### config.mk
export PLATFORM = asap7
export DESIGN_NAME = hazard_forward_unit
export DESIGN_NICKNAME = d
export VERILOG_FILES = /design/src/rtl/hazard_pkg.sv /design/src/rtl/fwd_select.sv /design/src/rtl/hazard_forward_unit.sv
export SDC_FILE = /design/constraint.sdc
export NUM_CORES = 1
export LEC_CHECK = 0
export ABC_AREA = 1
export BUFFER_PORTS_ARGS = -buffer_cell BUFx4_ASAP7_75t_R
export CORE_UTILIZATION = 40
export CORNER = TC
export DETAILED_ROUTE_END_ITERATION = 10
export GPL_ROUTABILITY_DRIVEN = 0
export GPL_TIMING_DRIVEN = 0
export PLACE_DENSITY = 0.76
export SKIP_LAST_GASP = 1
export SLEW_MARGIN = 20
export SYNTH_ARGS = -nofsm -noshare
export SYNTH_HDL_FRONTEND = slang
export SYNTH_HIERARCHICAL = 1
export SYNTH_MINIMUM_KEEP_SIZE = 0
export SYNTH_SLANG_ARGS = --single-unit
### constraint.sdc
# times in ps, capacitances in fF
create_clock -name clk -period 390 [get_ports clk]
set_clock_uncertainty 15 [all_clocks]
set_input_delay 58.5 -clock clk [delete_from_list [all_inputs] [get_ports clk]]
set_output_delay 58.5 -clock clk [all_outputs]
set_load 1 [all_outputs]
### src/rtl/hazard_pkg.sv
// Shared definitions for the hazard/forwarding controller: forward-select
// encodings and the register-match helper used by every comparator.
package hazard_pkg;

    localparam logic [1:0] FWD_NONE   = 2'b00;
    localparam logic [1:0] FWD_MEM_WB = 2'b01;
    localparam logic [1:0] FWD_EX_MEM = 2'b10;

    // Widest register address the match helper accepts; callers size-cast up.
    localparam int REG_AW_MAX = 16;

    // True when a is a real register (not x0) and equals b.
    function automatic logic reg_match(input logic [REG_AW_MAX-1:0] a,
                                       input logic [REG_AW_MAX-1:0] b);
        return (a != '0) && (a == b);
    endfunction

endpackage

### src/rtl/fwd_select.sv
// One-source forwarding comparator: picks the youngest in-flight producer
// of the EX operand, EX/MEM taking priority over MEM/WB.
module fwd_select
    import hazard_pkg::*;
#(
    parameter int REG_AW = 5
) (
    input  logic              ex_mem_regWrite,
    input  logic [REG_AW-1:0] ex_mem_rd,
    input  logic              mem_wb_regWrite,
    input  logic [REG_AW-1:0] mem_wb_rd,
    input  logic [REG_AW-1:0] rs,
    output logic [1:0]        sel
);

    // Priority compare: the EX/MEM result is newer, so it shadows MEM/WB.
    always_comb begin
        sel = FWD_NONE;
        if (ex_mem_regWrite && reg_match(REG_AW_MAX'(ex_mem_rd), REG_AW_MAX'(rs))) begin
            sel = FWD_EX_MEM;
        end else if (mem_wb_regWrite && reg_match(REG_AW_MAX'(mem_wb_rd), REG_AW_MAX'(rs))) begin
            sel = FWD_MEM_WB;
        end
    end

endmodule

### src/rtl/hazard_forward_unit.sv
// Hazard and forwarding controller: per-source operand forwarding, load-use
// stall, single-entry MDU scoreboard and a saturating stall-cycle counter.
module hazard_forward_unit
    import hazard_pkg::*;
#(
    parameter int REG_AW  = 5,
    parameter int NUM_SRC = 2,
    parameter int MDU_LAT = 4,
    parameter int CNT_W   = 16
) (
    input  logic                      clk,
    input  logic                      rst_n,
    input  logic [NUM_SRC*REG_AW-1:0] id_rs,
    input  logic [NUM_SRC*REG_AW-1:0] id_ex_rs,
    input  logic [REG_AW-1:0]         id_ex_rd,
    input  logic                      id_ex_memRead,
    input  logic                      ex_mem_regWrite,
    input  logic [REG_AW-1:0]         ex_mem_rd,
    input  logic                      mem_wb_regWrite,
    input  logic [REG_AW-1:0]         mem_wb_rd,
    input  logic                      id_mdu,
    input  logic [REG_AW-1:0]         id_rd,
    output logic [NUM_SRC*2-1:0]      forward,
    output logic                      stall,
    output logic                      bubble,
    output logic                      mdu_busy,
    output logic [CNT_W-1:0]          stall_count
);

    localparam int              SB_CW    = $clog2(MDU_LAT);
    localparam logic [SB_CW-1:0] CNT_LOAD = SB_CW'(MDU_LAT - 1);

    logic              sb_valid_q, sb_valid_d;
    logic [REG_AW-1:0] sb_rd_q,    sb_rd_d;
    logic [SB_CW-1:0]  cnt_q,      cnt_d;
    logic [CNT_W-1:0]  stall_count_q, stall_count_d;

    logic load_use;
    logic mdu_raw;
    logic mdu_struct;
    logic mdu_pending;
    logic issue;

    genvar gi;
    generate
        for (gi = 0; gi < NUM_SRC; gi++) begin : g_fwd
            fwd_select #(.REG_AW(REG_AW)) u_fwd (
                .ex_mem_regWrite (ex_mem_regWrite),
                .ex_mem_rd       (ex_mem_rd),
                .mem_wb_regWrite (mem_wb_regWrite),
                .mem_wb_rd       (mem_wb_rd),
                .rs              (id_ex_rs[gi*REG_AW +: REG_AW]),
                .sel             (forward[gi*2 +: 2])
            );
        end
    endgenerate

    // Hazard detection; the completion cycle (cnt==0) is not pending because
    // the MDU result is already on MEM/WB and gets forwarded.
    always_comb begin
        mdu_pending = sb_valid_q && (cnt_q != '0);
        load_use    = 1'b0;
        mdu_raw     = 1'b0;
        for (int i = 0; i < NUM_SRC; i++) begin
            if (id_ex_memRead &&
                reg_match(REG_AW_MAX'(id_ex_rd), REG_AW_MAX'(id_rs[i*REG_AW +: REG_AW]))) begin
                load_use = 1'b1;
            end
            if (mdu_pending &&
                reg_match(REG_AW_MAX'(sb_rd_q), REG_AW_MAX'(id_rs[i*REG_AW +: REG_AW]))) begin
                mdu_raw = 1'b1;
            end
        end
        mdu_struct = id_mdu && mdu_pending;
        stall      = load_use || mdu_raw || mdu_struct;
        bubble     = stall;
        issue      = id_mdu && !stall;
    end

    // Scoreboard next state: issue reloads (even in a completion cycle),
    // otherwise count down, and retire the entry on the completion cycle.
    always_comb begin
        sb_valid_d = sb_valid_q;
        sb_rd_d    = sb_rd_q;
        cnt_d      = cnt_q;
        if (issue) begin
            sb_valid_d = 1'b1;
            sb_rd_d    = id_rd;
            cnt_d      = CNT_LOAD;
        end else if (sb_valid_q && (cnt_q != '0)) begin
            cnt_d = cnt_q - 1'b1;
        end else if (sb_valid_q) begin
            sb_valid_d = 1'b0;
        end
    end

    // Stall counter sticks at all-ones instead of wrapping.
    always_comb begin
        stall_count_d = stall_count_q;
        if (stall && (stall_count_q != '1)) begin
            stall_count_d = stall_count_q + 1'b1;
        end
    end

    // State registers; reset drops any in-flight MDU entry immediately.
    always_ff @(posedge clk or negedge rst_n) begin
        if (!rst_n) begin
            sb_valid_q    <= 1'b0;
            sb_rd_q       <= '0;
            cnt_q         <= '0;
            stall_count_q <= '0;
        end else begin
            sb_valid_q    <= sb_valid_d;
            sb_rd_q       <= sb_rd_d;
            cnt_q         <= cnt_d;
            stall_count_q <= stall_count_d;
        end
    end

    assign mdu_busy    = sb_valid_q;
    assign stall_count = stall_count_q;

endmodule

==> summary.txt, run 1 <==
Synth
  • Mapped Cells: 264
  • Async set-reset flop share out of synthesis: 100%
  • Top cells by area, synth: DFFASRHQNx1 (25%), XOR2x2 (19%), NOR2x1 (9.2%)
  • Synth warn: 34
  • #FFs+latches synth: 24
  • Dominant synthesized flop cell: DFFASRHQNx1
  • Dominant cell by count in the synthesized netlist: XOR2x2
  • Synth area leader: DFFASRHQNx1
  • Commonest cells post-synth: XOR2x2 (43), NOR2x1 (38), OAI21x1 (27)
  • Synth top area share: 25.2%
  • Mapped Avg Cell Area: 0.137 sq um
  • Sequential fraction of the synthesis area: 25.2%
  • Distinct cells, synth: 25
  • Synthesized area: 36.1 sq um

STA
  • WHS: 8.99 ps
  • Slew HR: 75.0%
  • Final setup TNS: 0 ps
  • Fmax: 2690 MHz
  • Setup violators final: 0
  • Final Hold Viols: 0
  • Slew Limit Fails: 0
  • Fin crit period: 372 ps
  • Final period utilization: 95.4%
  • RSZ-0062 raised after global routing: no
  • Worst Max-Slew Pin Slew: 79.9 ps

Pwr
  • Peak supply drop: 3.36 mV
  • Internal power: 0.000228 W
  • Combinational share of power: 65.9%
  • Sw frac: 44.6%
  • Leakage: 37.5 nW
  • Clock share of power: 7.8%
  • Cell area power density: 8740 mW/mm^2
  • Net Sw Power: 0.000184 W
  • Sequential Power Share: 26.3%

Layout
  • Filler instances: 464
  • Share of cells above drive strength 1: 49.2%
  • Area delta synth->final: 30.4%
  • Area of the multi-input gates: 25.3 sq um
  • Register area: 9.10 sq um
  • Nets: 413
  • Design Area, Final: 47.1 sq um
  • # diodes: 0

Min path
  • Hold Crit Class: input pin to asynchronous set/reset pin

Critical path
  • Worst Setup Start Kind: flip-flop
  • R2R setup slack: 29 ps
  • Critical setup path kind: flip-flop to output port
  • Worst Path Arrival: 299 ps
  • Worst EP required: 317 ps
  • Crit path capture type: output port
  • Critical-path maximum fanout: 4
  • R2r endpoint: stall_count[5]
  • Reg-to-Reg Start: stall_count[1]
  • R2R depth: 9

Floorplanning
  • Die height: 11.5 um
  • CORE AREA: 86.8 sq um
  • Die area: 132 sq um
  • # IOs: 69
  • # rows: 34
  • Starting density of the core: 41.7%
  • Die width: 11.5 um

Clocking
  • CTS tree: done
  • H-Tree Depth: 1
  • Clock Path Buffers: 2
  • Worst-Skew Late Latency: 50 ps
  • Clock Pin Slew Worst Setup and Hold Paths: 43 ps
  • Clock buffer count from CTS: 3
  • Clock root cell: BUFx2
  • Clock sink count: 24

Outcome
  • Run status: complete, no violations

Route
  • 1st-pass router iterations: 3
  • Drt wl/cell: 1.44 um
  • Post-DRT Antenna Nets: 0
  • DRC viols: 0
  • DR iter-0 viols: 56
  • Final wirelength: 626 um
  • Routed via count: 2391
  • Drt via density: 5.51

Global route
  • Vias in the first global route: 2472
  • Total gr overflow: 0
  • Pin count of the biggest net entering global routing: 25
  • First-pass GRT wire length: 1.05 mm
  • Global Route Usage Sum: 5.90%

Placed design
  • Buffers on Ports: 68
  • DP Area: 46.1 sq um
  • Post-DP HPWL: 539 um

Flow run
  • Max-cap violations: 0
==> cells by family after synthesis <==
family / after synthesis / share of synthesized area, %
other: 1 / 0.121
AND/OR/NAND/NOR: 118 / 36.1
flip-flops: 24 / 25.2
AO/OA/AOI/OAI: 41 / 12.7
XOR/XNOR: 47 / 20.9
buffers and inverters: 33 / 5.04
==> cells in the final DEF, fill, tap and decap left out, types with 11 or more instances in the layout <==
cell and instances:
OAI21x1 27, NAND2x1 23, NAND2x2 22, DFFASRHQNx1 24, XOR2x2 43, TIEHIx1 24, NOR2x1 38, AND2x2 11
BUFx4 66, INVx1 26
==> worst max path at each step <==
stage / depth (start not counted) / slack, ps / to / startpoint
after global placement: 9 / 38 / stall_count[5] / stall_count[0]
after CTS: 8 / 2 / stall / sb_rd_q[0]
after floorplan: 9 / 61 / stall_count[8] / stall_count[0]
after global routing: 8 / 0.03 / stall / sb_rd_q[0]
after detailed placement: 9 / 32 / stall_count[5] / stall_count[1]
final: 7 / 18 / stall / sb_rd_q[0]
==> registers in the layout, summed over array words and instances, names as in the netlist <==
| register | flops |
|---|---|
| stall_count | 16 |
| sb_rd_q | 5 |
| cnt_q | 2 |
| mdu_busy | 1 |
==> power groups by stage <==
| stage | sequential (W) | combinational, W | clock [W] |
|---|---|---|---|
| after global placement | 0.000111 | 0.000250 | 0 |
| after floorplan | 0.000109 | 0.000199 | 0 |
| final | 0.000108 | 0.000271 | 0.0000323 |
| after CTS | 0.000109 | 0.000261 | 0.0000332 |
| after detailed placement | 0.000112 | 0.000253 | 0 |
| after global routing | 0.000110 | 0.000284 | 0.0000347 |
==> through the flow <==
step	util (%)	power, W	cells	setup slack, ps
after CTS	53.8	0.000402	431	2.24
after detailed placement	53.1	0.000365	423	32.4
after global routing	54.3	0.000429	434	0.0259
final	54.3	0.000412	434	17.9
after floorplan	-	0.000308	287	61.2
after global placement	53.1	0.000361	423	37.6
==> cell type report <==
| class | count | share of cell area, % |
|---|---|---|
| repair buffers | 76 | 16.2 |
| clock inverters | 1 | 0.155 |
| tie cells | 24 | 2.23 |
| inverters | 28 | 2.69 |
| well taps | 68 | 4.21 |
| flip-flops and latches | 24 | 19.3 |
| clock buffers | 3 | 0.464 |
| plain buffers | 4 | 1.02 |
| multi-input cells | 206 | 53.7 |
==> metal layers <==
| metal | vias up | global-route usage [%] | wire length [um] |
|---|---|---|---|
| M7 | - | 0 | 0 |
| M6 | 0 | 0 | 0 |
| M5 | 0 | 3.09 | 49 |
| M4 | 42 | 1.43 | 41 |
| M3 | 87 | 11.7 | 300 |
| M2 | 1270 | 12.6 | 235 |
| M1 | 992 | - | - |
==> worst max-delay path, cell delays in order (launching register included) <==
cell,delay [ps]
DFFASRHQNx1,85
XOR2x2,46
AND2x2,22
NAND3x1,10
AOI21x1,13
NOR2x1,16
NAND2x1,29
BUFx4f,25
==> repair_timing <==
action,in CTS,in global routing
resized for setup,0,4
endpoints found under the hold margin,24,0
endpoints found under the setup margin,2,2
hold buffers,1,0
cloned,0,0
pin swaps,2,5
setup buffers,4,3
No activity file was read; power rests on OpenSTA's default activity.
==> run 2: changes to the inputs <==
Settings changed: PLACE_DENSITY 0.76 to 0.77, SYNTH_HIERARCHICAL 1 to not set, SYNTH_MINIMUM_KEEP_SIZE 0 to not set.
Clock period 390 ps to 387 ps, I/O delays scaled along.
==> summary.txt, run 2 <==
Outcome
  • Run status: complete, no violations

Floorplanning
  • # rows: 32
  • CORE AREA: 77.0 sq um
  • # IOs: 69
  • Die height: 11.0 um
  • Die area: 120 sq um
  • Starting density of the core: 41.7%
  • Die width: 11.0 um

Global route
  • Pin count of the biggest net entering global routing: 25
  • Vias in the first global route: 2183
  • Global route hottest layer: M2
  • GR M3 Demand/Resource: 12.3%
  • Grt M4 use: 2.49%
  • M2 Use GR: 13.0%
  • Global Route Usage Sum: 6.22%
  • Total gr overflow: 0
  • First-pass GRT wire length: 997 um

Layout
  • Share of cells above drive strength 1: 47.7%
  • Most frequent cells in the layout: BUFx4 (68), XOR2x2 (36), OAI21x1 (34)
  • Filler instances: 400
  • Area delta synth->final: 32.6%
  • Final core occ: 55.3%
  • Largest register FFs: 16
  • Design Area, Final: 42.5 sq um
  • # diodes: 0
  • Nets: 370
  • Commonest non-fill, non-tap cell in the layout: BUFx4

Placed design
  • Buffers on Ports: 68
  • Post-DP HPWL: 503 um
  • Pre-CTS WS: -5.58 ps
  • DP Area: 41.9 sq um

Clocking
  • Clock Path Buffers: 2
  • Clock buffer count from CTS: 3
  • Worst-Skew Late Latency: 50 ps
  • Clock sink count: 24
  • CTS tree: done
  • Clock root cell: BUFx2
  • H-Tree Depth: 1
  • Clock Pin Slew Worst Setup and Hold Paths: 44 ps

Synth
  • Commonest cells post-synth: XOR2x2 (36), OAI21x1 (34), INVx1 (26)
  • #FFs+latches synth: 24
  • Dominant synthesized flop cell: DFFASRHQNx1
  • Async set-reset flop share out of synthesis: 100%
  • Synthesized area: 32.1 sq um
  • Synth warn: 1
  • Dominant cell by count in the synthesized netlist: XOR2x2
  • Mapped Cells: 224
  • Sequential fraction of the synthesis area: 28.4%
  • Compound-gate portion of the synthesized area: 15.0%
  • Top cells by area, synth: DFFASRHQNx1 (28%), XOR2x2 (18%), OAI21x1 (12%)
  • XOR/XNOR Fraction of Synth Area: 26.0%
  • Main combinational cell family by area after synthesis: XOR/XNOR gates
  • Post-synthesis adder-cell area fraction: 0%
  • Mapped Avg Cell Area: 0.143 sq um
  • Synth area leader: DFFASRHQNx1
  • Distinct cells, synth: 27
  • Simple-Gate Fraction of Synth Area: 23.8%
  • Synth top area share: 28.4%

Route
  • DR iter-0 viols: 28
  • Drt wl/cell: 1.49 um
  • Routed via count: 2160
  • DRC viols: 0
  • Drt via density: 5.58
  • 1st-pass router iterations: 2
  • Post-DRT Antenna Nets: 0
  • Final wirelength: 576 um

STA
  • Slew Limit Fails: 0
  • Final period utilization: 95.2%
  • Final Hold Viols: 0
  • Setup violators final: 0
  • RSZ-0062 raised after global routing: no
  • WHS: 8.07 ps
  • Worst Max-Slew Pin Slew: 61.6 ps
  • Fin crit period: 368 ps
  • Setup ws final: 18.7 ps
  • Final setup TNS: 0 ps
  • Slew HR: 80.8%
  • Fmax: 2720 MHz

Critical path
  • Critical setup path kind: flip-flop to output port
  • Crit path capture type: output port
  • Worst Path Arrival: 295 ps
  • CP peak stage delay: 72 ps
  • Critical-path maximum fanout: 3
  • CP max-delay cell: DFFASRHQNx1
  • CP Cell Sequence: INVx1 > OA21x2 > INVx1 > AO21x1 > AOI21x1 > NOR3x2 > INVx2 > BUFx2 > BUFx4
  • Worst EP required: 314 ps
  • Most used cell, CP: INVx1
  • Worst Setup Start Kind: flip-flop

Pwr
  • Leakage: 33.5 nW
  • Cell area power density: 11600 mW/mm^2
  • Peak supply drop: 3.11 mV

Flow run
  • Max-cap violations: 0

Min path
  • Hold Crit Class: input pin to asynchronous set/reset pin
run 2: cell count changes in the layout (fill, tap and decap cells not counted), sizes merged, moves of 6 or more:
cell,previous run,this run
XNOR2,4,16
AND3,0,6
OAI21,27,34
NAND2,45,11
XOR2,43,36
NOR2,43,24
run 2: final cells by class:
| type | instances | area, sq um | share of cell area [%] |
|---|---|---|---|
| Multi-Input combinational cell | 162 | 20.8 | 48.9 |
| Sequential cell | 24 | 9.10 | 21.4 |
| Timing Repair Buffer | 73 | 7.36 | 17.3 |
| Tap cell | 64 | 1.87 | 4.39 |
| Inverter | 32 | 1.56 | 3.67 |
| Tie cell | 24 | 1.05 | 2.47 |
| Buffer | 4 | 0.525 | 1.23 |
| Clock buffer | 3 | 0.219 | 0.514 |
| Clock inverter | 1 | 0.0729 | 0.171 |
run 2: final timing paths:
| kind | end | startpoint | cells after the start | slack (ps) |
|---|---|---|---|---|
| max | stall | cnt_q[1] | 9 | 19 |
| min | stall_count[2] | rst_n | 2 | 8 |
| max reg2reg | stall_count[10] | cnt_q[1] | 11 | 36 |
| min reg2reg | sb_rd_q[0] | sb_rd_q[0] | 1 | 51 |
| max in group asynchronous | sb_rd_q[0] | rst_n | 2 | 326 |
| min in group clk | sb_rd_q[3] | id_rd[3] | 3 | 13 |
run 2: logic make-up (layout without fill, tap and decap cells):
group,after synthesis,in the layout
simple gates,67,67
xor+xnor,52,52
compound gates,43,43
buf+inv,37,113
flops,24,24
other cells,1,24
run 2: per-stage QoR:
step / power, W / cells
2_1_floorplan: 0.000377 / 247
3_3_place_gp: 0.000452 / 379
6_report: 0.000492 / 387
3_5_place_dp: 0.000457 / 379
5_1_grt: 0.000513 / 387
4_1_cts: 0.000493 / 386
run 2: power breakdown:
| part | switching (W) | internal, W |
|---|---|---|
| clock | 0.0000234 | 0.00000920 |
| combinational | 0.000148 | 0.000167 |
| sequential | 0.0000345 | 0.000110 |
run 2: critical path: cells and delay by family, from the launching register on:
kind / cells / cell delay, ps
buffers and inverters: 5 / 80
AO/OA/AOI/OAI: 3 / 74
flip-flops: 1 / 72
AND/OR/NAND/NOR: 1 / 18
run 2: timing repair:
item	CTS	global route
setup endpoints to repair	2	1
setup buffers	3	1
gates cloned	0	0
gates resized for setup	0	1
pin swaps	1	1
hold buffers	1	0
hold endpoints to repair	24	0
run 2: metal layers:
layer	wire, um	up-vias
M1	-	884
M3	280	98
M5	33	0
M4	52	35
M7	0	-
M2	209	1143
M6	0	0
==> run 3: changes to the inputs <==
==> constraint.sdc (replaced) <==
# times in ps, capacitances in fF
create_clock -name clk -period 387 [get_ports clk]
set_clock_uncertainty 15 [all_clocks]
set_input_delay 77.4 -clock clk [delete_from_list [all_inputs] [get_ports clk]]
set_output_delay 77.4 -clock clk [all_outputs]
set_load 1 [all_outputs]
==> summary.txt, run 3 (synthesis results as in run 2) <==
Outcome
  • Run status: complete, no violations

Global route
  • Pin count of the biggest net entering global routing: 25
  • Total gr overflow: 0
  • Grt M4 use: 2.43%
  • Global route hottest layer: M2
  • Global Route Usage Sum: 6.32%
  • GR M3 Demand/Resource: 12.7%
  • M2 Use GR: 13.1%
  • First-pass GRT wire length: 1.01 mm
  • Vias in the first global route: 2214

STA
  • Fin crit period: 372 ps
  • WHS: 12.1 ps
  • Slew HR: 80.6%
  • Slew Limit Fails: 0
  • RSZ-0062 raised after global routing: no
  • Fmax: 2690 MHz
  • Final setup TNS: 0 ps
  • Setup ws final: 14.9 ps
  • Setup violators final: 0
  • Final Hold Viols: 0
  • Worst Max-Slew Pin Slew: 61.9 ps
  • Final period utilization: 96.2%

Clocking
  • CTS tree: done
  • CTS Hold Bufs: 0
  • Clock root cell: BUFx2
  • Clock Pin Slew Worst Setup and Hold Paths: 44 ps
  • Worst-Skew Late Latency: 50 ps
  • Clock buffer count from CTS: 3
  • H-Tree Depth: 1
  • Clock sink count: 24
  • Clock Path Buffers: 2

Placed design
  • Post-DP HPWL: 503 um
  • Pre-CTS WS: -44.3 ps
  • DP Area: 41.9 sq um
  • Buffers on Ports: 68

Pwr
  • Peak supply drop: 2.98 mV
  • Leakage: 33.9 nW
  • Cell area power density: 11700 mW/mm^2

Critical path
  • CP max-delay cell: DFFASRHQNx1
  • CP peak stage delay: 82 ps
  • CP Cell Sequence: XNOR2x2 > NOR2x1 > NAND3x1 > AOI21x1 > NOR3x2 > INVx2 > BUFx4
  • Worst EP required: 295 ps
  • Worst Setup Start Kind: flip-flop
  • Worst Path Arrival: 280 ps
  • Crit path capture type: output port
  • Cell family with most CP delay: flip-flops
  • Buf+Inv Stages, Crit Path: 2
  • Critical setup path kind: flip-flop to output port
  • Critical-path maximum fanout: 4

Floorplanning
  • CORE AREA: 77.0 sq um
  • Die height: 11.0 um
  • Die area: 120 sq um
  • Die width: 11.0 um
  • Starting density of the core: 41.7%
  • # rows: 32
  • # IOs: 69

Layout
  • Most frequent cells in the layout: BUFx4 (68), XOR2x2 (36), OAI21x1 (34)
  • Largest register FFs: 16
  • Register area: 9.10 sq um
  • Nets: 373
  • Area of the multi-input gates: 20.8 sq um
  • Design Area, Final: 42.8 sq um
  • Area delta synth->final: 33.5%
  • # diodes: 0
  • Share of cells above drive strength 1: 48.2%
  • Filler instances: 403
  • Commonest non-fill, non-tap cell in the layout: BUFx4

Route
  • Final wirelength: 586 um
  • Routed via count: 2192
  • DRC viols: 0
  • 1st-pass router iterations: 2
  • Drt wl/cell: 1.50 um
  • Post-DRT Antenna Nets: 0
  • Drt via density: 5.62
  • DR iter-0 viols: 17

Flow run
  • Max-cap violations: 0

Min path
  • Hold Crit Class: input pin to asynchronous set/reset pin
run 3: worst paths after layout:
kind	startpoint	endpoint	slack, ps	cells after the start
worst max-delay path	sb_rd_q[4]	bubble	15	7
worst min-delay path	rst_n	stall_count[2]	12	1
worst max register to register	sb_rd_q[4]	stall_count[10]	34	10
worst min register to register	sb_rd_q[4]	sb_rd_q[4]	51	1
max in group asynchronous	rst_n	sb_rd_q[0]	323	1
min in group clk	id_rd[4]	sb_rd_q[4]	31	3
run 3: final cells by class:
type	instances	area share, %
Sequential cell	24	21.2
Clock buffer	3	0.511
Timing Repair Buffer	77	18.0
Tie cell	24	2.45
Multi-Input combinational cell	162	48.5
Clock inverter	1	0.170
Inverter	32	3.64
Buffer	3	1.06
Tap cell	64	4.36
run 3: repair_timing:
item | 4_1_cts | 5_1_grt
resized for setup | 1 | 0
setup buffers | 9 | 0
setup endpoints to repair | 2 | 0
run 3: metal layers:
layer / wire length (um) / vias up
M3: 290 / 100
M4: 47 / 35
M2: 214 / 1167
M7: 0 / -
M1: - / 890
M5: 33 / 0
M6: 0 / 0
run 3: where the power goes:
group | total, W | switching [W] | internal [W]
Combinational | 0.000326 | 0.000153 | 0.000174
Clock | 0.0000328 | 0.0000236 | 0.00000920
Sequential | 0.000142 | 0.0000321 | 0.000110
run 3: per-stage QoR:
stage | cells | total power, W | util (%)
floorplan | 247 | 0.000377 | -
global placement | 379 | 0.000452 | 54.4
detailed placement | 379 | 0.000457 | 54.4
CTS | 390 | 0.000505 | 55.6
global route | 390 | 0.000523 | 55.6
finish | 390 | 0.000501 | 55.6
